This run uses the IHP SG13G2 PDK with a modified .lib file. The gates' delay, capacitance and power values were changed, so the results differ from those of the original IHP SG13G2. The other PDK files (.lef, .gds, wire RC) are unchanged.

**config.mk**
```make
export PLATFORM = ihp-sg13g2
export DESIGN_NAME = psa_16bit_unit
export DESIGN_NICKNAME = d
export VERILOG_FILES = /design/src/rtl/psa_16bit_unit.sv
export SDC_FILE = /design/constraint.sdc
export NUM_CORES = 1
export LEC_CHECK = 0
export ABC_CLOCK_PERIOD_IN_PS = 2100
export BUFFER_PORTS_ARGS = -buffer_cell sg13g2_buf_4
export CAP_MARGIN = 10
export CORE_ASPECT_RATIO = 0.9
export CORE_MARGIN = 22
export CORE_UTILIZATION = 45
export CTS_BUF_LIST = sg13g2_buf_8
export CTS_CLUSTER_DIAMETER = 200
export DETAILED_ROUTE_END_ITERATION = 7
export LIB_FILES = /design/modified/sg13g2_stdcell_typ_1p20V_25C.lib
export PLACE_DENSITY = 0.73
export SYNTH_ARGS = -nofsm -noshare
export SYNTH_HDL_FRONTEND = slang
export SYNTH_SLANG_ARGS = --single-unit
```
**constraint.sdc**
```tcl
create_clock -name clk -period 2.1 [get_ports clk]
set_input_delay 0.315 -clock clk [delete_from_list [all_inputs] [get_ports clk]]
set_output_delay 0.315 -clock clk [all_outputs]
set_load 0.02 [all_outputs]
```
**src/rtl/psa_16bit_unit.sv**
```systemverilog
// rtl/psa_16bit_unit.sv - 16-bit add/sub with 4x4-bit saturating partitioned mode; build macro PSA_SAT16_EN saturates 16-bit results
module psa_16bit_unit (
   input  logic        clk,
   input  logic        rst_n,
   input  logic [15:0] A,
   input  logic [15:0] B,
   input  logic        Sub,
   input  logic        pad,
   output logic [15:0] Sum,
   output logic        Ovfl
);

   // Subtraction is A + ~B + 1: invert B here and inject Sub as carry-in.
   logic [15:0] b_eff;
   assign b_eff = Sub ? ~B : B;

   logic [3:0]  lane_cout;
   logic [3:0]  lane_ovf;
   logic [15:0] raw_sum;
   logic [15:0] sat_sum;

   // One 4-bit adder per lane. The carry-in is either the chained carry
   // from the lane below (16-bit mode) or Sub (partitioned mode). Each
   // lane is split at bit 3 so that carry-into-MSB xor carry-out gives
   // the signed overflow of that lane; for lane 3 in chained mode this
   // is exactly the 16-bit signed overflow.
   for (genvar g = 0; g < 4; g++) begin : g_lane
      logic [3:0] a_l;
      logic [3:0] b_l;
      logic       cin;
      logic [3:0] low;
      logic [1:0] high;

      assign a_l = A[4*g +: 4];
      assign b_l = b_eff[4*g +: 4];

      if (g == 0) begin : g_cin0
         assign cin = Sub;
      end else begin : g_cinn
         assign cin = pad ? Sub : lane_cout[g-1];
      end

      assign low  = {1'b0, a_l[2:0]} + {1'b0, b_l[2:0]} + {3'b000, cin};
      assign high = {1'b0, a_l[3]} + {1'b0, b_l[3]} + {1'b0, low[3]};

      assign lane_cout[g]       = high[1];
      assign lane_ovf[g]        = low[3] ^ high[1];
      assign raw_sum[4*g +: 4]  = {high[0], low[2:0]};
      // On overflow both effective operands share A's sign, so A's lane
      // MSB tells which rail to clamp to.
      assign sat_sum[4*g +: 4]  = lane_ovf[g] ? (a_l[3] ? 4'h8 : 4'h7)
                                              : {high[0], low[2:0]};
   end

   logic [15:0] sum_d;
   logic        ovfl_d;
   logic [15:0] sum_q;
   logic        ovfl_q;

   // Select the mode result and overflow flag that the register captures.
   always_comb begin
      sum_d  = raw_sum;
      ovfl_d = lane_ovf[3];
      if (pad) begin
         sum_d  = sat_sum;
         ovfl_d = |lane_ovf;
      end else begin
`ifdef PSA_SAT16_EN
         if (lane_ovf[3]) begin
            sum_d = A[15] ? 16'h8000 : 16'h7FFF;
         end
`endif
      end
   end

   // Output register; reset clears the result immediately.
   always_ff @(posedge clk or negedge rst_n) begin
      if (!rst_n) begin
         sum_q  <= 16'h0000;
         ovfl_q <= 1'b0;
      end else begin
         sum_q  <= sum_d;
         ovfl_q <= ovfl_d;
      end
   end

   assign Sum  = sum_q;
   assign Ovfl = ovfl_q;

endmodule

```
**ihp-sg13g2_excerpts/config.mk**
```make
# Excerpt of ihp-sg13g2/config.mk
# A value set with ?= is a default, which the design's own settings replace.
export DONT_USE_CELLS += \
sg13g2_lgcp_1 \
sg13g2_sighold \
sg13g2_slgcp_1 \
sg13g2_dfrbp_2
export IO_PLACER_V ?= Metal2
export IO_PLACER_H ?= Metal3
export MIN_ROUTING_LAYER    ?= Metal2
export MAX_ROUTING_LAYER    ?= Metal5
```
**ihp-sg13g2_excerpts/tech.lef**
```lef
# Excerpt of ihp-sg13g2/lef/sg13g2_tech.lef
LAYER Metal2
  TYPE ROUTING ;
  DIRECTION VERTICAL ;
  PITCH 0.48 ;
  WIDTH 0.20 ;
END Metal2
LAYER Metal3
  TYPE ROUTING ;
  DIRECTION HORIZONTAL ;
  PITCH 0.42 ;
  WIDTH 0.20 ;
END Metal3
LAYER Metal4
  TYPE ROUTING ;
  DIRECTION VERTICAL ;
  PITCH 0.48 ;
  WIDTH 0.20 ;
END Metal4
LAYER Metal5
  TYPE ROUTING ;
  DIRECTION HORIZONTAL ;
  PITCH 0.42 ;
  WIDTH 0.20 ;
END Metal5
# Excerpt of ihp-sg13g2/lef/sg13g2_stdcell.lef
SITE CoreSite
  CLASS CORE ;
  SIZE 0.48 BY 3.78 ;
END CoreSite
```
**ihp-sg13g2_excerpts/setRC.tcl**
```tcl
# Excerpt of ihp-sg13g2/setRC.tcl
# Resistance in kohm and capacitance in pF, per um of wire. Final timing uses extracted values instead.
set_layer_rc -layer Metal2 -resistance 2.53519E-03 -capacitance 1.69121E-04
set_layer_rc -layer Metal3 -resistance 1.54329E-03 -capacitance 1.82832E-04
set_layer_rc -layer Metal4 -resistance 6.31424E-04 -capacitance 1.66454E-04
set_layer_rc -layer Metal5 -resistance 6.84051E-04 -capacitance 8.57431E-05
set_wire_rc -signal -resistance 2.07259E-03 -capacitance 1.73072E-04
set_wire_rc -clock -resistance 2.48603E-03 -capacitance 1.44812E-04
```
**ihp-sg13g2_excerpts/modified/cells.lib**
```liberty
/* modified .lib (not the original values) */
/* An excerpt, not the whole library; the values are the modified ones that the flow read. Cells:
   for some kinds of gate, the type with the most instances after synthesis (run 1). It also covers
   part of the worst setup path after layout (run 1). Some of that path's arcs have their delay
   table, with only the index points near the path's slews and loads. Of an arc's conditions, only
   those that set its delay on the path are kept. The other tables are samples, cut to their first
   index points. Other cells, attributes and tables are omitted. */
/* /design/modified/sg13g2_stdcell_typ_1p20V_25C.lib (modified) */
library (sg13g2_stdcell_typ_1p20V_25C) {
  delay_model : table_lookup;
  capacitive_load_unit (1,pf);
  leakage_power_unit : "1pW";
  time_unit : "1ns";
  voltage_unit : "1V";
  nom_voltage : 1.2;
  power_lut_template (POWER_7x7ds1) {
    variable_1 : input_transition_time;
    variable_2 : total_output_net_capacitance;
  }
  lu_table_template (TIMING_DELAY_7x7ds1) {
    variable_1 : input_net_transition;
    variable_2 : total_output_net_capacitance;
  }
  power_lut_template (passive_POWER_7x1ds1) {
    variable_1 : input_transition_time;
  }
  cell (sg13g2_a21o_1) {
    area : 12.7008;
    pin (X) {
      direction : "output";
      function : "((A1*A2)+B1)";
      max_capacitance : 0.3;
      timing () {
        related_pin : "A2";
        timing_sense : positive_unate;
        timing_type : combinational;
        when : "!B1";
        cell_fall (TIMING_DELAY_7x7ds1) {
          index_1 ("0.0186, 0.0966, 0.174");
          index_2 ("0.001, 0.0234");
          values ( \
            "0.0955253, 0.156781", \
            "0.125214, 0.187095", \
            "0.145875, 0.209064" \
          );
        }
      }
    }
    pin (A1) {
      direction : "input";
      capacitance : 0.00187513;
    }
    pin (A2) {
      direction : "input";
      capacitance : 0.00193706;
    }
    pin (B1) {
      direction : "input";
      capacitance : 0.00181582;
    }
  }
  cell (sg13g2_a21oi_1) {
    area : 9.072;
    cell_leakage_power : 100.74;
    pin (Y) {
      direction : "output";
      function : "!((A1*A2)+B1)";
      max_capacitance : 0.3;
      internal_power () {
        related_pin : "B1";
        rise_power (POWER_7x7ds1) {
          index_1 ("0.0186, 0.0966");
          index_2 ("0.001, 0.0234, 0.039");
          values ( \
            "0.0020284, 0.00243311, 0.00239577", \
            "0.00197463, 0.00220801, 0.00225145" \
          );
        }
      }
    }
    pin (A1) {
      direction : "input";
      capacitance : 0.0020796;
    }
    pin (A2) {
      direction : "input";
      capacitance : 0.00210415;
    }
    pin (B1) {
      direction : "input";
      capacitance : 0.00198602;
    }
  }
  cell (sg13g2_and2_1) {
    area : 9.072;
    cell_leakage_power : 72.9333;
    pin (X) {
      direction : "output";
      function : "(A*B)";
      max_capacitance : 0.3;
      timing () {
        related_pin : "A";
        timing_sense : positive_unate;
        timing_type : combinational;
        cell_rise (TIMING_DELAY_7x7ds1) {
          index_1 ("0.0186, 0.0966, 0.174");
          index_2 ("0.001, 0.0234, 0.039");
          values ( \
            "0.0377896, 0.0769967, 0.101907", \
            "0.0561377, 0.0958996, 0.120767", \
            "0.0681783, 0.108411, 0.133407" \
          );
        }
      }
    }
    pin (A) {
      direction : "input";
      capacitance : 0.00221203;
    }
    pin (B) {
      direction : "input";
      capacitance : 0.00220642;
    }
  }
  cell (sg13g2_buf_1) {
    area : 7.2576;
    cell_leakage_power : 75.0156;
    pin (X) {
      direction : "output";
      function : "A";
      max_capacitance : 0.3;
    }
    pin (A) {
      direction : "input";
      capacitance : 0.00181071;
    }
  }
  cell (sg13g2_buf_4) {
    area : 14.5152;
    pin (X) {
      direction : "output";
      function : "A";
      max_capacitance : 1.2;
      timing () {
        related_pin : "A";
        timing_sense : positive_unate;
        timing_type : combinational;
        cell_rise (TIMING_DELAY_7x7ds1) {
          index_1 ("0.0186, 0.0966, 0.174");
          index_2 ("0.001, 0.0936");
          values ( \
            "0.0602333, 0.124501", \
            "0.0956777, 0.160951", \
            "0.120759, 0.188134" \
          );
        }
      }
    }
    pin (A) {
      direction : "input";
      capacitance : 0.00296172;
    }
  }
  cell (sg13g2_dfrbpq_1) {
    area : 48.9888;
    cell_leakage_power : 311.415;
    pin (Q) {
      direction : "output";
      function : "IQ";
      max_capacitance : 0.3;
      timing () {
        related_pin : "CLK";
        timing_sense : non_unate;
        timing_type : rising_edge;
        cell_rise (TIMING_DELAY_7x7ds1) {
          index_1 ("0.0186, 0.0966");
          index_2 ("0.001, 0.0234, 0.039");
          values ( \
            "0.0890978, 0.126287, 0.150977", \
            "0.110513, 0.14803, 0.172786" \
          );
        }
      }
    }
    pin (CLK) {
      direction : "input";
      capacitance : 0.00235423;
      internal_power () {
        rise_power (passive_POWER_7x1ds1) {
          index_1 ("0.0186, 0.0966");
          values ( \
            "0.0152446, 0.0147115" \
          );
        }
      }
    }
    pin (D) {
      direction : "input";
      capacitance : 0.00120668;
    }
    pin (RESET_B) {
      direction : "input";
      capacitance : 0.00432366;
    }
    ff (IQ,IQN) {
      clear : "RESET_B'";
      clocked_on : "CLK";
      next_state : "D";
    }
  }
  cell (sg13g2_inv_1) {
    area : 5.4432;
    cell_leakage_power : 44.1022;
    pin (Y) {
      direction : "output";
      function : "!(A)";
      max_capacitance : 0.3;
      timing () {
        related_pin : "A";
        timing_sense : negative_unate;
        timing_type : combinational;
        cell_rise (TIMING_DELAY_7x7ds1) {
          index_1 ("0.0186, 0.0966, 0.174");
          index_2 ("0.001, 0.0234, 0.039");
          values ( \
            "0.0135727, 0.056032, 0.0845704", \
            "0.02629, 0.0840701, 0.113746", \
            "0.0326431, 0.10628, 0.139416" \
          );
        }
      }
    }
    pin (A) {
      direction : "input";
      capacitance : 0.00246601;
    }
  }
  cell (sg13g2_mux2_1) {
    area : 18.144;
    cell_leakage_power : 189.681;
    pin (X) {
      direction : "output";
      function : "(!S*A0)+(S*A1)";
      max_capacitance : 0.3;
      timing () {
        related_pin : "A1";
        timing_sense : positive_unate;
        timing_type : combinational;
        cell_fall (TIMING_DELAY_7x7ds1) {
          index_1 ("0.0186, 0.0966");
          index_2 ("0.001, 0.0234");
          values ( \
            "0.0659556, 0.116802", \
            "0.087499, 0.139017" \
          );
        }
      }
    }
    pin (A0) {
      direction : "input";
      capacitance : 0.00205761;
    }
    pin (A1) {
      direction : "input";
      capacitance : 0.00213461;
    }
    pin (S) {
      direction : "input";
      capacitance : 0.00373723;
    }
  }
  cell (sg13g2_nand2_1) {
    area : 7.2576;
    cell_leakage_power : 50.3723;
    pin (Y) {
      direction : "output";
      function : "!(A*B)";
      max_capacitance : 0.3;
      timing () {
        related_pin : "A";
        timing_sense : negative_unate;
        timing_type : combinational;
        cell_fall (TIMING_DELAY_7x7ds1) {
          index_1 ("0.0966, 0.174, 0.3294");
          index_2 ("0.001, 0.0234, 0.039");
          values ( \
            "0.0307001, 0.0960474, 0.133503", \
            "0.0381482, 0.116695, 0.15671", \
            "0.0483337, 0.14915, 0.196093" \
          );
        }
      }
    }
    pin (A) {
      direction : "input";
      capacitance : 0.00236646;
    }
    pin (B) {
      direction : "input";
      capacitance : 0.00244206;
    }
  }
  cell (sg13g2_nor2_1) {
    area : 7.2576;
    cell_leakage_power : 77.1189;
    pin (Y) {
      direction : "output";
      function : "!(A+B)";
      max_capacitance : 0.3;
      timing () {
        related_pin : "B";
        timing_sense : negative_unate;
        timing_type : combinational;
        cell_fall (TIMING_DELAY_7x7ds1) {
          index_1 ("0.0966, 0.174, 0.3294");
          index_2 ("0.001, 0.0234");
          values ( \
            "0.025054, 0.069473", \
            "0.0316353, 0.0894111", \
            "0.0399441, 0.119224" \
          );
        }
      }
    }
    pin (A) {
      direction : "input";
      capacitance : 0.00249336;
    }
    pin (B) {
      direction : "input";
      capacitance : 0.00239363;
    }
  }
  cell (sg13g2_o21ai_1) {
    area : 9.072;
    cell_leakage_power : 120.308;
    pin (Y) {
      direction : "output";
      function : "!((A1+A2)*B1)";
      max_capacitance : 0.3;
      timing () {
        related_pin : "A2";
        timing_sense : negative_unate;
        timing_type : combinational;
        cell_fall (TIMING_DELAY_7x7ds1) {
          index_1 ("0.0966, 0.174, 0.3294");
          index_2 ("0.001, 0.0234");
          values ( \
            "0.0519294, 0.140055", \
            "0.0624752, 0.164051", \
            "0.0749505, 0.202693" \
          );
        }
      }
      internal_power () {
        related_pin : "B1";
        rise_power (POWER_7x7ds1) {
          index_1 ("0.0186, 0.0966, 0.174");
          index_2 ("0.001, 0.0234");
          values ( \
            "0.00208863, 0.002722", \
            "0.00189948, 0.00243091", \
            "0.00208235, 0.00225251" \
          );
        }
      }
    }
    pin (A1) {
      direction : "input";
      capacitance : 0.00236009;
    }
    pin (A2) {
      direction : "input";
      capacitance : 0.00233842;
    }
    pin (B1) {
      direction : "input";
      capacitance : 0.00224674;
    }
  }
  cell (sg13g2_or2_1) {
    area : 9.072;
    cell_leakage_power : 105.703;
    pin (X) {
      direction : "output";
      function : "(A+B)";
      max_capacitance : 0.3;
      timing () {
        related_pin : "A";
        timing_sense : positive_unate;
        timing_type : combinational;
        cell_rise (TIMING_DELAY_7x7ds1) {
          index_1 ("0.0186, 0.0966, 0.174");
          index_2 ("0.001, 0.0234");
          values ( \
            "0.0445297, 0.0966494", \
            "0.073889, 0.126422", \
            "0.0928226, 0.146043" \
          );
        }
      }
    }
    pin (A) {
      direction : "input";
      capacitance : 0.00192563;
    }
    pin (B) {
      direction : "input";
      capacitance : 0.00179175;
    }
  }
  cell (sg13g2_xnor2_1) {
    area : 14.5152;
    cell_leakage_power : 192.819;
    pin (Y) {
      direction : "output";
      function : "!(A^B)";
      max_capacitance : 0.3;
    }
    pin (A) {
      direction : "input";
      capacitance : 0.00539692;
    }
    pin (B) {
      direction : "input";
      capacitance : 0.00488478;
    }
  }
  cell (sg13g2_xor2_1) {
    area : 14.5152;
    pin (X) {
      direction : "output";
      function : "(A^B)";
      max_capacitance : 0.3;
      timing () {
        related_pin : "A";
        timing_sense : non_unate;
        timing_type : combinational;
        cell_fall (TIMING_DELAY_7x7ds1) {
          index_1 ("0.0966, 0.174, 0.3294");
          index_2 ("0.001, 0.0234");
          values ( \
            "0.0461818, 0.111107", \
            "0.0581668, 0.131461", \
            "0.0748434, 0.165063" \
          );
        }
      }
    }
    pin (A) {
      direction : "input";
      capacitance : 0.00551546;
    }
    pin (B) {
      direction : "input";
      capacitance : 0.00493019;
    }
  }
}
```
(results with the modified .lib)
# Word level (Yosys, flattened, before mapping)
# Cells that the tools add are included.
# word_totals
ff_bits	17
latchBits	0
ram_bits	0
mem_bits_ro	0
in_bits	36
output_inout_bits	17
wordCells	38
n_memories	0
# classes
add_sub_neg	16
mul	0
n_div	0
order_cmp	0
n_eq_ne	0
shifts	0
mux	14
bitwise	5
n_reduce_logical	1
# op_table
operator	n
$mux W16	2
$mux W4	8
$add A3 B3 Y4	4
$add A4 B1 Y4	4
$not A16 Y16	1
$add A1 B1 Y2	4
$add A2 B1 Y2	4
$mux W1	4
$reduce_or A4 Y1	1
$xor A1 B1 Y1	4

# Longest topological paths before layout
# Gate-level depths: netlist (run 1).
# logic_depth
ltp_word	17
ltp_mapped	14
mapped_depth_nobuf	12

# Worst setup path before layout (run 1)
# Ideal clock, no wire load.
# synth_timing
kind	input -> register
from	input port A[0]
to	register sum_q[15] (netlist: Sum[15])
setup_time_ns	0.067
t_arrival_ns	1.504
required_time_ns	2.033
setup_slack_ns	0.529
stages	14
cell_sequence	buf_8 -> a22oi_1 -> nor3_1 -> a22oi_1 -> buf_2 -> nand3_1 -> a221oi_1 -> nor3_1 -> nor4_2 -> o21ai_1 -> a221oi_1 -> nor2_1 -> a21o_1 -> mux2_1
# synth_via
elab_chain_len	15
# synth_rtl
item	line	rtl
start, declared	5	input logic [15:0] A,
$add A3 B3 Y4 *	43	assign low = {1'b0, a_l[2:0]} + {1'b0, b_l[2:0]} + {3'b000, cin};
$add A4 B1 Y4 *	43	
$add A2 B1 Y2 *	44	assign high = {1'b0, a_l[3]} + {1'b0, b_l[3]} + {1'b0, low[3]};
$mux W1 *	40	assign cin = pad ? Sub : lane_cout[g-1];
$add A4 B1 Y4 *	43	
$add A2 B1 Y2 *	44	
$mux W1 *	40	
$add A4 B1 Y4 *	43	
$add A2 B1 Y2 *	44	
$mux W1 *	40	
$add A4 B1 Y4 *	43	
$add A2 B1 Y2	44	
$xor A1 B1 Y1	47	assign lane_ovf[g] = low[3] ^ high[1];
$mux W4	51	assign sat_sum[4*g +: 4] = lane_ovf[g] ? (a_l[3] ? 4'h8 : 4'h7)
$mux W16 *	64	if (pad) begin
via sum_d[15]	55	logic [15:0] sum_d;
end signal, assigned	82	sum_q <= sum_d;
end, declared	57	logic [15:0] sum_q;
# The timed path passes the listed nets; every way through them passes the cells marked *.

# Final worst setup path (run 1)
# layout_timing
from	input port Sub
to	register sum_q[15] (netlist: Sum[15])
# layout_via
elab_chain_len	16
word_cells_on_any_way	23
classes_between	add/sub: 16; mux: 6; bitwise: 1
# layout_rtl
item	line	rtl
start, declared	7	input logic Sub,
$mux W16	15	assign b_eff = Sub ? ~B : B;
$add A3 B3 Y4	43	
$add A4 B1 Y4	43	
$add A2 B1 Y2	44	
$mux W1	40	
$add A4 B1 Y4	43	
$add A2 B1 Y2	44	
$mux W1	40	
$add A4 B1 Y4	43	
$add A2 B1 Y2	44	
$mux W1	40	
$add A4 B1 Y4	43	
$add A2 B1 Y2	44	
$xor A1 B1 Y1	47	
$mux W4	51	
$mux W16 *	64	
via sum_d[15]	55	
# Marked as above.

# Cells and area after synthesis (run 1), for the excerpt's cell types
# synth_cells_by_type
lib_cell	n	area_um2
o21ai_1	45	408.2
a21oi_1	38	344.7
nor2_1	38	275.8
nand2_1	30	217.7
inv_1	26	141.5
dfrbpq_1	17	832.8
xnor2_1	16	232.2
xor2_1	12	174.2
buf_1	11	79.8
mux2_1	7	127.0
a21o_1	7	88.9
and2_1	6	54.4
or2_1	4	36.3
other types (17)	92	988.4
total	349	4002.1

# Cell delays on the worst setup path of the routed design (run 1)
# Loads are pin plus wire capacitance. Wire resistance can move a delay away from a plain table lookup.
# layout_launch
kind	input -> register
input_arrival_ns	0.3150
# layout_arcs
lib_cell	pins	edges	input_wire_delay_ns	input_transition_ns	fanout	output_load_pF	cell_delay_ns	t_out_ns
buf_4	A->X	rise->rise	0.0000	0.0001	3	0.0089	0.0572	0.3723
buf_1	A->X	rise->rise	0.0000	0.0217	8	0.0340	0.1242	0.4965
buf_1	A->X	rise->rise	0.0006	0.1226	8	0.0255	0.1378	0.6350
buf_1	A->X	rise->rise	0.0002	0.0939	6	0.0209	0.1193	0.7544
buf_1	A->X	rise->rise	0.0004	0.0790	8	0.0416	0.1633	0.9181
xor2_1	A->X	rise->fall	0.0003	0.1485	3	0.0146	0.0969	1.0153
o21ai_1	A2->Y	fall->rise	0.0001	0.0704	1	0.0083	0.1084	1.1238
nand2_1	A->Y	rise->fall	0.0001	0.0980	3	0.0087	0.0533	1.1772
o21ai_1	A2->Y	fall->rise	0.0000	0.0412	4	0.0128	0.1254	1.3027
o21ai_1	A2->Y	rise->fall	0.0001	0.1316	1	0.0028	0.0642	1.3670
a221oi_1	B1->Y	fall->rise	0.0000	0.0356	3	0.0093	0.1668	1.5339
nor2_1	B->Y	rise->fall	0.0001	0.1693	5	0.0173	0.0726	1.6065
a21o_1	A2->X	fall->fall	0.0003	0.0549	1	0.0031	0.1152	1.7220
mux2_1	A1->X	fall->fall	0.0000	0.0263	1	0.0016	0.0694	1.7914
# layout_path_end
t_arrival_ns	1.7914
required_time_ns	2.1445
setup_slack_ns	0.3531

(results with the modified .lib)
==> impl_metrics.xml, run 1 <==
<?xml version="1.0" encoding="UTF-8"?>
<metrics>
  <group name="setup_path">
    <metric name="critical-path-top-delay-family" unit="">buffers and inverters</metric>
    <metric name="first_element_of_the_critical_path" unit="">Sub</metric>
    <metric name="kind_of_start_point_of_the_critical_path" unit="">primary input</metric>
    <metric name="path_class" unit="">in2reg</metric>
    <metric name="path_buf_inv" unit="">5</metric>
    <metric name="timing.critical_path.depth" unit="">14</metric>
    <metric name="worst_path_largest_cell_delay" unit="ns">0.17</metric>
    <metric name="crit_chain" unit="">buf_4, buf_1, buf_1, buf_1, buf_1, xor2_1, o21ai_1, nand2_1, o21ai_1, o21ai_1, a221oi_1, nor2_1, a21o_1, mux2_1</metric>
    <metric name="worst-endpoint-arrival" unit="ns">1.79</metric>
    <metric name="endpoint_kind" unit="">flip-flop</metric>
    <metric name="crit_fanout" unit="">8</metric>
    <metric name="critPathSlowestCell" unit="">sg13g2_a221oi_1</metric>
    <metric name="crit_required" unit="ns">2.14</metric>
    <metric name="timing.critical_path.mode_cell" unit="">sg13g2_buf_1</metric>
  </group>
  <group name="finish">
    <metric name="post_route_cells_drive_above_1_share" unit="%">15.3</metric>
    <metric name="design.final.nets" unit="">446</metric>
    <metric name="nFillCells" unit="">530</metric>
    <metric name="fin_cells" unit="">411</metric>
    <metric name="final_core_area_utilization" unit="%">56.6</metric>
    <metric name="multi_input_logic_area" unit="um2">2870</metric>
    <metric name="ff_latch_area" unit="um2">833</metric>
    <metric name="design_area" unit="um2">4870</metric>
    <metric name="syn_to_final_growth" unit="%">21.7</metric>
    <metric name="n_antenna_cell" unit="">0</metric>
  </group>
  <group name="clocking">
    <metric name="clk_pin_slew_worst_setup_hold_paths" unit="ns">0.02</metric>
    <metric name="cts_root_buffer" unit="">sg13g2_buf_8</metric>
    <metric name="cts_resized" unit="">0</metric>
    <metric name="ctsHtreeMaxLevel" unit="">2</metric>
    <metric name="cts_inserted_buffers" unit="">5</metric>
    <metric name="postCtsHoldBufs" unit="">0</metric>
    <metric name="max-clock-path-buffers" unit="">2</metric>
    <metric name="clkSinkCount" unit="">17</metric>
    <metric name="cts_setup_buffers" unit="">0</metric>
    <metric name="tritoncts_clock_tree" unit="">done</metric>
  </group>
  <group name="detailed_routing">
    <metric name="wl_per_cell" unit="um">21.0</metric>
    <metric name="drt_pre_antenna_iters" unit="">4</metric>
    <metric name="detailroute.wirelength.metal3" unit="mm">4.04</metric>
    <metric name="initialDrtViolationCount" unit="">113</metric>
    <metric name="drc" unit="">0</metric>
    <metric name="wl_metal2" unit="mm">4.36</metric>
    <metric name="vias_per_cell" unit="">6.06</metric>
    <metric name="drt_wl_total" unit="mm">8.63</metric>
    <metric name="route.antenna.remaining_nets" unit="">0</metric>
    <metric name="dr_wl_metal4" unit="um">236</metric>
    <metric name="dr_total_vias" unit="">2489</metric>
  </group>
  <group name="sta">
    <metric name="fin_worst_hold_slack" unit="ns">0.330</metric>
    <metric name="maxSlewHeadroom" unit="%">90.2</metric>
    <metric name="final.setup.worst_slack" unit="ns">0.353</metric>
    <metric name="drv_fanout" unit="">0</metric>
    <metric name="max_clock_freq" unit="GHz">0.572</metric>
    <metric name="tns" unit="ns">0</metric>
    <metric name="tcrit_tclk_final" unit="%">83.2</metric>
    <metric name="slew_violations" unit="">0</metric>
    <metric name="finalSetupViolCount" unit="">0</metric>
    <metric name="rsz0062_at_grt" unit="">false</metric>
    <metric name="max_slew.worst_pin.slew" unit="ns">0.245</metric>
    <metric name="finalWorstPathRequiredPeriod" unit="ns">1.75</metric>
    <metric name="final_hold_viol_count" unit="">0</metric>
  </group>
  <group name="floorplanning">
    <metric name="nWellTaps" unit="">0</metric>
    <metric name="starting_utilization_of_the_core_area" unit="%">46.6</metric>
    <metric name="fp.dieH" unit="um">133</metric>
    <metric name="die_w" unit="um">143</metric>
    <metric name="core-area" unit="um2">8600</metric>
    <metric name="die_area" unit="um2">19100</metric>
    <metric name="row_count" unit="">23</metric>
    <metric name="io-pin-count" unit="">53</metric>
  </group>
  <group name="placed_design">
    <metric name="pre_cts_slack" unit="ns">0.270</metric>
    <metric name="io_buffers" unit="">52</metric>
    <metric name="post_dp_cell_area" unit="um2">4740</metric>
    <metric name="dp_hpwl" unit="mm">7.39</metric>
    <metric name="numPlacedInstances" unit="">403</metric>
    <metric name="routabilityCongestion" unit="">0.517</metric>
  </group>
  <group name="synth">
    <metric name="largest_area_contributor_in_the_netlist" unit="">sg13g2_dfrbpq_1</metric>
    <metric name="ys_ff_latch" unit="">17</metric>
    <metric name="synth.yosys.seq_area_share" unit="%">20.8</metric>
    <metric name="synthDominantCellAreaShare" unit="%">20.8</metric>
    <metric name="synth_area_per_cell" unit="um2">11.5</metric>
    <metric name="post_synth_instance_area" unit="um2">4000</metric>
    <metric name="synthDistinctLibCells" unit="">30</metric>
    <metric name="post_synth_main_area_contributors" unit="">sg13g2_dfrbpq_1 (21%), sg13g2_o21ai_1 (10%), sg13g2_a21oi_1 (8.6%)</metric>
    <metric name="synth.net_count" unit="">385</metric>
    <metric name="ys_warn_count" unit="">1</metric>
    <metric name="synthCells" unit="">349</metric>
  </group>
  <group name="status">
    <metric name="outcome" unit="">finished, final reports clean</metric>
  </group>
  <group name="global_routing">
    <metric name="vias_in_the_first_global_route" unit="">2522</metric>
    <metric name="global_route_wire_length_before_repair" unit="mm">14.2</metric>
    <metric name="number_of_antenna_violations_at_the_first_check_in_global_routing" unit="">0</metric>
    <metric name="global_route.overflow_total" unit="">0</metric>
    <metric name="grt_start_max_net_pins" unit="">9</metric>
    <metric name="gr-usage-all-layers" unit="%">6.35</metric>
  </group>
  <group name="pwr">
    <metric name="power_density_cells" unit="nW/um2">312</metric>
    <metric name="power.total" unit="mW">1.52</metric>
    <metric name="vdd.ir_drop.worst" unit="V">0.00284</metric>
    <metric name="static-leakage-power" unit="nW">201</metric>
  </group>
  <group name="run">
    <metric name="cap_violations" unit="">0</metric>
  </group>
  <group name="min_path">
    <metric name="class_of_the_tightest_hold_or_removal_check" unit="">in2async</metric>
  </group>
</metrics>
## cell type report
cell class,count,share of cell area [%]
clock inverter,3,0.335
multi-input combinational,290,59.0
sequential,17,17.1
clock buffer,5,2.42
inverter,26,2.91
timing repair buffer,70,18.2
## kinds of logic after synthesis
| kind of cell | Yosys count | synth area share [%] |
|---|---|---|
| XOR/XNOR | 28 | 10.2 |
| AO/OA/AOI/OAI | 110 | 27.1 |
| multiplexers | 8 | 3.67 |
| AND/OR/NAND/NOR | 144 | 30.9 |
| flip-flops | 17 | 20.8 |
| buffers and inverters | 42 | 7.39 |
## registers in the layout (all words and copies together) (netlist names)
register  flops
Ovfl          1
Sum          16
## report_power, final
group          switching, mW  internal, mW
registers             0.0102         0.718
clock network         0.0742         0.218
logic                  0.231         0.270
## path summary, 6_finish.rpt
path | endpoint
max | Sum[15]
min | Sum[2]
max in group asynchronous | Sum[8]
min in group clk | Sum[6]
## cell usage after synthesis
library cell,instances
sg13g2_or2_1,4
sg13g2_buf_2,3
sg13g2_nand3b_1,4
sg13g2_a21o_1,7
sg13g2_nand2b_1,13
sg13g2_a21oi_1,38
sg13g2_a22oi_1,13
sg13g2_nor2b_1,9
sg13g2_or2_2,2
sg13g2_nor2_1,38
sg13g2_or3_1,1
sg13g2_inv_1,26
sg13g2_and2_1,6
sg13g2_mux2_1,7
sg13g2_buf_1,11
sg13g2_mux2_2,1
sg13g2_xor2_1,12
sg13g2_nor4_1,2
sg13g2_nor4_2,1
sg13g2_dfrbpq_1,17
sg13g2_and3_1,1
sg13g2_a221oi_1,7
sg13g2_nand3_1,18
sg13g2_o21ai_1,45
sg13g2_nand2_1,30
sg13g2_xnor2_1,16
sg13g2_nor3_1,12
sg13g2_buf_8,2
sg13g2_or4_2,1
sg13g2_nand4_1,2
## cells in the final DEF, fill, tap and decap left out, drive strengths merged, types with 2 or more instances in the layout
cell / n
a21o: 7
a21oi: 38
a221oi: 7
a22oi: 13
and2: 6
buf: 75
dfrbpq: 17
inv: 29
mux2: 8
nand2: 30
nand2b: 13
nand3: 18
nand3b: 4
nand4: 2
nor2: 38
nor2b: 9
nor3: 12
nor4: 3
o21ai: 45
or2: 6
xnor2: 16
xor2: 12
## per-layer routing
layer	vias up	GRT usage, %	share of wire [%]
Metal5	-	0	0
Metal2	1093	15.8	51
Metal4	0	0	2.7
Metal1	1346	-	-
Metal3	50	10.2	47
Note: power is estimated with default switching activity, not from simulation.
==> run 2: changes to the inputs <==
--- a/config.mk
+++ b/config.mk
@@ -5,7 +5,7 @@
 export SDC_FILE = /design/constraint.sdc
 export NUM_CORES = 1
 export LEC_CHECK = 0
-export ABC_CLOCK_PERIOD_IN_PS = 2100
+export ABC_CLOCK_PERIOD_IN_PS = 1700
 export BUFFER_PORTS_ARGS = -buffer_cell sg13g2_buf_4
 export CAP_MARGIN = 10
 export CORE_ASPECT_RATIO = 0.9
==> constraint.sdc (replaced) <==
create_clock -name clk -period 1.7 [get_ports clk]
set_input_delay 0.255 -clock clk [delete_from_list [all_inputs] [get_ports clk]]
set_output_delay 0.255 -clock clk [all_outputs]
set_load 0.02 [all_outputs]
(results with the modified .lib)
==> run 2 against run 1 <==
Net effect:
- routed wire length rose by 2.7%
- clock-buffer cell count did not move
- final cell count rose by 1.7%
- total power rose by 24%
- sequential power rose by 23%
- critical path depth did not move
- global-route usage rose by 0.091 points
- first-iteration DRC count rose by 2.7%
- flip-flop and latch count did not move
- combinational power rose by 26%
- core utilization rose by 0.91 points
- hold slack got worse by 0.050 ns
- largest cell class unchanged
==> impl_metrics.xml, run 2 (synthesis gave the netlist of run 1 again) <==
<?xml version="1.0" encoding="UTF-8"?>
<metrics>
  <group name="clocking">
    <metric name="cts_root_buffer" unit="">sg13g2_buf_8</metric>
    <metric name="clkSinkCount" unit="">17</metric>
    <metric name="clk_pin_slew_worst_setup_hold_paths" unit="ns">0.02</metric>
    <metric name="postCtsHoldBufs" unit="">0</metric>
    <metric name="max-clock-path-buffers" unit="">2</metric>
    <metric name="cts_setup_buffers" unit="">0</metric>
    <metric name="cts_inserted_buffers" unit="">5</metric>
    <metric name="ctsHtreeMaxLevel" unit="">2</metric>
    <metric name="tritoncts_clock_tree" unit="">done</metric>
  </group>
  <group name="finish">
    <metric name="post_route_cells_drive_above_1_share" unit="%">16.3</metric>
    <metric name="multi_input_logic_area" unit="um2">2900</metric>
    <metric name="design.final.nets" unit="">453</metric>
    <metric name="final_core_area_utilization" unit="%">57.6</metric>
    <metric name="nFillCells" unit="">523</metric>
    <metric name="layout_commonest_cell" unit="">sg13g2_buf_4</metric>
    <metric name="n_antenna_cell" unit="">0</metric>
    <metric name="layout_common_cells" unit="">sg13g2_buf_4 (52), sg13g2_o21ai_1 (45), sg13g2_nor2_1 (38), sg13g2_a21oi_1 (37), sg13g2_nand2_1 (30)</metric>
    <metric name="ff_latch_area" unit="um2">833</metric>
    <metric name="syn_to_final_growth" unit="%">23.6</metric>
    <metric name="fin_cells" unit="">418</metric>
    <metric name="largest_register_ffs" unit="">16</metric>
  </group>
  <group name="sta">
    <metric name="final_hold_viol_count" unit="">0</metric>
    <metric name="max_slew.worst_pin.slew" unit="ns">0.175</metric>
    <metric name="max_clock_freq" unit="GHz">0.649</metric>
    <metric name="drv_fanout" unit="">0</metric>
    <metric name="maxSlewHeadroom" unit="%">93.0</metric>
    <metric name="finalSetupViolCount" unit="">0</metric>
    <metric name="rsz0062_at_grt" unit="">false</metric>
    <metric name="slew_violations" unit="">0</metric>
    <metric name="tns" unit="ns">0</metric>
    <metric name="tcrit_tclk_final" unit="%">90.6</metric>
    <metric name="finalWorstPathRequiredPeriod" unit="ns">1.54</metric>
  </group>
  <group name="setup_path">
    <metric name="endpoint_kind" unit="">flip-flop</metric>
    <metric name="crit_fanout" unit="">7</metric>
    <metric name="worst-endpoint-arrival" unit="ns">1.59</metric>
    <metric name="kind_of_start_point_of_the_critical_path" unit="">primary input</metric>
    <metric name="crit_required" unit="ns">1.74</metric>
    <metric name="path_class" unit="">in2reg</metric>
    <metric name="first_element_of_the_critical_path" unit="">A[3]</metric>
  </group>
  <group name="floorplanning">
    <metric name="die_area" unit="um2">19100</metric>
    <metric name="nWellTaps" unit="">0</metric>
    <metric name="io-pin-count" unit="">53</metric>
    <metric name="fp.dieH" unit="um">133</metric>
    <metric name="die_w" unit="um">143</metric>
    <metric name="row_count" unit="">23</metric>
    <metric name="starting_utilization_of_the_core_area" unit="%">46.6</metric>
    <metric name="core-area" unit="um2">8600</metric>
  </group>
  <group name="status">
    <metric name="outcome" unit="">finished, final reports clean</metric>
  </group>
  <group name="global_routing">
    <metric name="grt_start_max_net_pins" unit="">9</metric>
    <metric name="global_route.overflow_total" unit="">0</metric>
    <metric name="number_of_antenna_violations_at_the_first_check_in_global_routing" unit="">0</metric>
    <metric name="global_route_wire_length_before_repair" unit="mm">14.3</metric>
    <metric name="gr-usage-all-layers" unit="%">6.44</metric>
    <metric name="vias_in_the_first_global_route" unit="">2514</metric>
  </group>
  <group name="detailed_routing">
    <metric name="drt_pre_antenna_iters" unit="">4</metric>
    <metric name="drc" unit="">0</metric>
    <metric name="detailroute.wirelength.metal3" unit="mm">4.05</metric>
    <metric name="drt_wl_total" unit="mm">8.87</metric>
    <metric name="vias_per_cell" unit="">6.05</metric>
    <metric name="dr_wl_metal4" unit="um">280</metric>
    <metric name="initialDrtViolationCount" unit="">116</metric>
    <metric name="wl_per_cell" unit="um">21.2</metric>
    <metric name="route.antenna.remaining_nets" unit="">0</metric>
    <metric name="topRoutingLayerUsed" unit="">Metal4</metric>
    <metric name="dr_total_vias" unit="">2530</metric>
    <metric name="wl_metal2" unit="mm">4.54</metric>
  </group>
  <group name="pwr">
    <metric name="power_density_cells" unit="nW/um2">381</metric>
    <metric name="static-leakage-power" unit="nW">198</metric>
    <metric name="vdd.ir_drop.worst" unit="V">0.0114</metric>
  </group>
  <group name="run">
    <metric name="cap_violations" unit="">0</metric>
  </group>
  <group name="placed_design">
    <metric name="dp_hpwl" unit="mm">7.51</metric>
    <metric name="io_buffers" unit="">52</metric>
    <metric name="routabilityCongestion" unit="">0.510</metric>
    <metric name="numPlacedInstances" unit="">410</metric>
  </group>
  <group name="min_path">
    <metric name="class_of_the_tightest_hold_or_removal_check" unit="">in2async</metric>
  </group>
</metrics>
## run 2: cell count changes in the layout (fill, tap and decap cells not counted)
cell / before / now
sg13g2_buf_2: 1 / 3
sg13g2_a21oi_1: 38 / 37
sg13g2_nor4_1: 2 / 1
sg13g2_nor3_2: 0 / 1
sg13g2_buf_1: 17 / 22
sg13g2_a21oi_2: 0 / 1
sg13g2_nor3_1: 12 / 11
sg13g2_nor4_2: 1 / 2
## run 2: power by group
part | total [mW] | switching (mW) | internal [mW]
clock | 0.359 | 0.0901 | 0.269
sequential | 0.899 | 0.0123 | 0.887
combinational | 0.629 | 0.289 | 0.340
total | 1.89 | 0.391 | 1.50
## run 2: final cells by class
type	instances	area share (%)
Clock inverter	3	0.330
Sequential cell	17	16.8
Clock buffer	5	2.38
Inverter	26	2.86
Multi-Input combinational cell	290	58.6
Timing Repair Buffer	77	19.0
## run 2: worst max-delay path, stage by stage
cell and delay [ns]:
sg13g2_buf_4 0.06, sg13g2_inv_1 0.06, sg13g2_a21oi_1 0.06, sg13g2_o21ai_1 0.11, sg13g2_a221oi_1 0.11, sg13g2_a221oi_1 0.18, sg13g2_buf_2 0.11, sg13g2_nor3_1 0.05
sg13g2_nor4_2 0.11, sg13g2_o21ai_1 0.06, sg13g2_a221oi_1 0.17, sg13g2_nor2_1 0.07, sg13g2_a21o_1 0.11, sg13g2_mux2_1 0.07
## run 2: routing by layer
layer	up-vias	track usage, %
Metal2	1115	16.0
Metal3	57	10.3
Metal1	1358	-
Metal4	0	0.123
Metal5	-	0
## run 2: metrics by stage
| stage | setup WS, ns | power, mW | hold WS, ns | area [um2] |
|---|---|---|---|---|
| floorplan | 0.189 | 1.27 | 0.310 | 4000 |
| global placement | 0.0410 | 1.52 | 0.390 | 4790 |
| detailed placement | 0.0276 | 1.53 | 0.391 | 4790 |
| CTS | 0.144 | 1.90 | 0.276 | 4920 |
| global route | 0.00674 | 1.98 | 0.275 | 4950 |
| finish | 0.159 | 1.89 | 0.279 | 4950 |
## run 2: timing repair
item | 4_1_cts | 5_1_grt
endpoints found under the setup margin | 0 | 3
endpoints found under the hold margin | 0 | 0
resized for setup | 0 | 4
## run 2: final timing paths
path	end	depth (start not counted)	slack [ns]
worst max-delay path	Sum[15]	14	0.16
worst min-delay path	Sum[0]	1	0.28
max in group asynchronous	Sum[8]	2	1.25
min in group clk	Sum[2]	3	0.31
==> run 3: changes to the inputs <==
--- a/config.mk
+++ b/config.mk
@@ -5,7 +5,7 @@
 export SDC_FILE = /design/constraint.sdc
 export NUM_CORES = 1
 export LEC_CHECK = 0
-export ABC_CLOCK_PERIOD_IN_PS = 1700
+export ABC_CLOCK_PERIOD_IN_PS = 1610
 export BUFFER_PORTS_ARGS = -buffer_cell sg13g2_buf_4
 export CAP_MARGIN = 10
 export CORE_ASPECT_RATIO = 0.9
==> constraint.sdc (replaced) <==
create_clock -name clk -period 1.61 [get_ports clk]
set_input_delay 0.2415 -clock clk [delete_from_list [all_inputs] [get_ports clk]]
set_output_delay 0.2415 -clock clk [all_outputs]
set_load 0.02 [all_outputs]
(results with the modified .lib)
==> run 3 against run 2 <==
Net effect:
- die area stayed put
- design area is 1.5% higher
- non-clock buffer count is 12 higher
- via count is 1.6% higher
- flip-flop and latch count stayed put
- sequential share of layout area is 0.26 points lower
- combinational power is 7.5% higher
- clock power is 5.8% higher
- critical endpoint is now Sum[12]
- largest cell class unchanged
- highest routed layer unchanged
==> impl_metrics.xml, run 3 (synthesis gave the netlist of run 1 again) <==
<?xml version="1.0" encoding="UTF-8"?>
<metrics>
  <group name="detailed_routing">
    <metric name="drc" unit="">0</metric>
    <metric name="drt_pre_antenna_iters" unit="">4</metric>
    <metric name="route.antenna.remaining_nets" unit="">0</metric>
    <metric name="vias_per_cell" unit="">5.98</metric>
    <metric name="initialDrtViolationCount" unit="">112</metric>
    <metric name="wl_metal2" unit="mm">4.48</metric>
    <metric name="detailroute.wirelength.metal3" unit="mm">4.14</metric>
    <metric name="wl_per_cell" unit="um">20.4</metric>
    <metric name="drt_wl_total" unit="mm">8.78</metric>
    <metric name="dr_total_vias" unit="">2571</metric>
    <metric name="dr_wl_metal4" unit="um">168</metric>
  </group>
  <group name="global_routing">
    <metric name="number_of_antenna_violations_at_the_first_check_in_global_routing" unit="">0</metric>
    <metric name="vias_in_the_first_global_route" unit="">2543</metric>
    <metric name="gr-usage-all-layers" unit="%">6.31</metric>
    <metric name="global_route_wire_length_before_repair" unit="mm">14.4</metric>
    <metric name="global_route.overflow_total" unit="">0</metric>
    <metric name="grt_start_max_net_pins" unit="">9</metric>
  </group>
  <group name="sta">
    <metric name="drv_fanout" unit="">0</metric>
    <metric name="tcrit_tclk_final" unit="%">94.5</metric>
    <metric name="slew_violations" unit="">0</metric>
    <metric name="maxSlewHeadroom" unit="%">92.3</metric>
    <metric name="final_hold_viol_count" unit="">0</metric>
    <metric name="rsz0062_at_grt" unit="">true</metric>
    <metric name="max_slew.worst_pin.slew" unit="ns">0.194</metric>
    <metric name="finalWorstPathRequiredPeriod" unit="ns">1.52</metric>
    <metric name="final.setup.worst_slack" unit="ns">0.0885</metric>
    <metric name="finalSetupViolCount" unit="">0</metric>
    <metric name="max_clock_freq" unit="GHz">0.657</metric>
  </group>
  <group name="setup_path">
    <metric name="worst-endpoint-arrival" unit="ns">1.55</metric>
    <metric name="endpoint_kind" unit="">flip-flop</metric>
    <metric name="kind_of_start_point_of_the_critical_path" unit="">primary input</metric>
    <metric name="path_buf_inv" unit="">4</metric>
    <metric name="timing.critical_path.mode_cell" unit="">sg13g2_a221oi_1</metric>
    <metric name="crit_required" unit="ns">1.64</metric>
    <metric name="crit_fanout" unit="">8</metric>
    <metric name="critPathSlowestCell" unit="">sg13g2_a221oi_1</metric>
    <metric name="critical-path-top-delay-family" unit="">compound AO/OA/AOI/OAI gates</metric>
    <metric name="path_class" unit="">in2reg</metric>
    <metric name="worst_path_largest_cell_delay" unit="ns">0.18</metric>
    <metric name="crit_chain" unit="">buf_4, nand2b_1, a21oi_1, a21o_1, a221oi_1, a221oi_1, buf_2, nor3_1, nor4_2, buf_1, nor3_1, a221oi_1, buf_2, and2_1, nand2b_1, a221oi_1</metric>
  </group>
  <group name="finish">
    <metric name="layout_common_cells" unit="">sg13g2_buf_4 (52), sg13g2_o21ai_1 (45), sg13g2_nor2_1 (37), sg13g2_a21oi_1 (36), sg13g2_buf_1 (35)</metric>
    <metric name="layout_commonest_cell" unit="">sg13g2_buf_4</metric>
    <metric name="post_route_cells_drive_above_1_share" unit="%">15.6</metric>
    <metric name="design.final.nets" unit="">465</metric>
    <metric name="nFillCells" unit="">503</metric>
    <metric name="n_antenna_cell" unit="">0</metric>
    <metric name="largest_register_ffs" unit="">16</metric>
    <metric name="design_area" unit="um2">5020</metric>
    <metric name="syn_to_final_growth" unit="%">25.5</metric>
  </group>
  <group name="floorplanning">
    <metric name="core-area" unit="um2">8600</metric>
    <metric name="die_w" unit="um">143</metric>
    <metric name="io-pin-count" unit="">53</metric>
    <metric name="starting_utilization_of_the_core_area" unit="%">46.6</metric>
    <metric name="fp.dieH" unit="um">133</metric>
    <metric name="row_count" unit="">23</metric>
    <metric name="die_area" unit="um2">19100</metric>
    <metric name="nWellTaps" unit="">0</metric>
  </group>
  <group name="min_path">
    <metric name="class_of_the_tightest_hold_or_removal_check" unit="">in2async</metric>
  </group>
  <group name="status">
    <metric name="outcome" unit="">finished, final reports clean</metric>
  </group>
  <group name="clocking">
    <metric name="cts_inserted_buffers" unit="">5</metric>
    <metric name="ctsHtreeMaxLevel" unit="">2</metric>
    <metric name="clk_pin_slew_worst_setup_hold_paths" unit="ns">0.02</metric>
    <metric name="postCtsHoldBufs" unit="">0</metric>
    <metric name="max-clock-path-buffers" unit="">2</metric>
    <metric name="clkSinkCount" unit="">17</metric>
    <metric name="tritoncts_clock_tree" unit="">done</metric>
    <metric name="cts_root_buffer" unit="">sg13g2_buf_8</metric>
  </group>
  <group name="placed_design">
    <metric name="routabilityCongestion" unit="">0.511</metric>
    <metric name="pre_cts_slack" unit="ns">-0.000874</metric>
    <metric name="io_buffers" unit="">52</metric>
    <metric name="post_dp_cell_area" unit="um2">4840</metric>
    <metric name="dp_hpwl" unit="mm">7.33</metric>
  </group>
  <group name="pwr">
    <metric name="vdd.ir_drop.worst" unit="V">0.00717</metric>
    <metric name="power_density_cells" unit="nW/um2">399</metric>
    <metric name="power.total" unit="mW">2.01</metric>
    <metric name="static-leakage-power" unit="nW">199</metric>
  </group>
  <group name="run">
    <metric name="cap_violations" unit="">0</metric>
  </group>
</metrics>
run 3: area by class of cell:
type / instances / area [um2] / share of cell area, %
timing repair buffer: 89 / 1030 / 20.4
multi-input combinational: 290 / 2890 / 57.5
inverter: 26 / 142 / 2.82
sequential: 17 / 833 / 16.6
clock buffer: 5 / 118 / 2.35
clock inverter: 3 / 16.3 / 0.325
run 3: final timing paths:
check	startpoint	end	slack, ns	cells past startpoint
max in group asynchronous	rst_n	Sum[14]	1.01	3
min in group clk	A[2]	Sum[2]	0.30	3
worst max-delay path	A[4]	Sum[12]	0.09	16
worst min-delay path	rst_n	Sum[2]	0.25	1
run 3: stage by stage:
| step | instances | utilization, % | hold WS, ns | setup TNS, ns |
|---|---|---|---|---|
| 3_3_place_gp | 418 | 56.3 | 0.362 | 0 |
| 2_1_floorplan | 349 | - | 0.297 | 0 |
| 4_1_cts | 426 | 57.9 | 0.250 | 0 |
| 3_5_place_dp | 418 | 56.3 | 0.363 | -0.000874 |
| 5_1_grt | 430 | 58.4 | 0.249 | -0.00881 |
| 6_report | 430 | 58.4 | 0.252 | 0 |
run 3: power breakdown:
group	internal (mW)	total [mW]	switching, mW
registers	0.936	0.949	0.0130
logic	0.368	0.676	0.308
clock network	0.284	0.380	0.0958
run 3: what timing repair did:
item | CTS | global route
setup buffers | 0 | 4
resized for setup | 0 | 4
setup endpoints to repair | 0 | 6
run 3: routing by layer:
metal / global-route usage [%] / part of all wire (%) / up-vias
Metal3: 10.4 / 47 / 51
Metal2: 15.4 / 51 / 1141
Metal4: 0 / 1.9 / 0
Metal1: - / - / 1379
Metal5: 0 / 0 / -
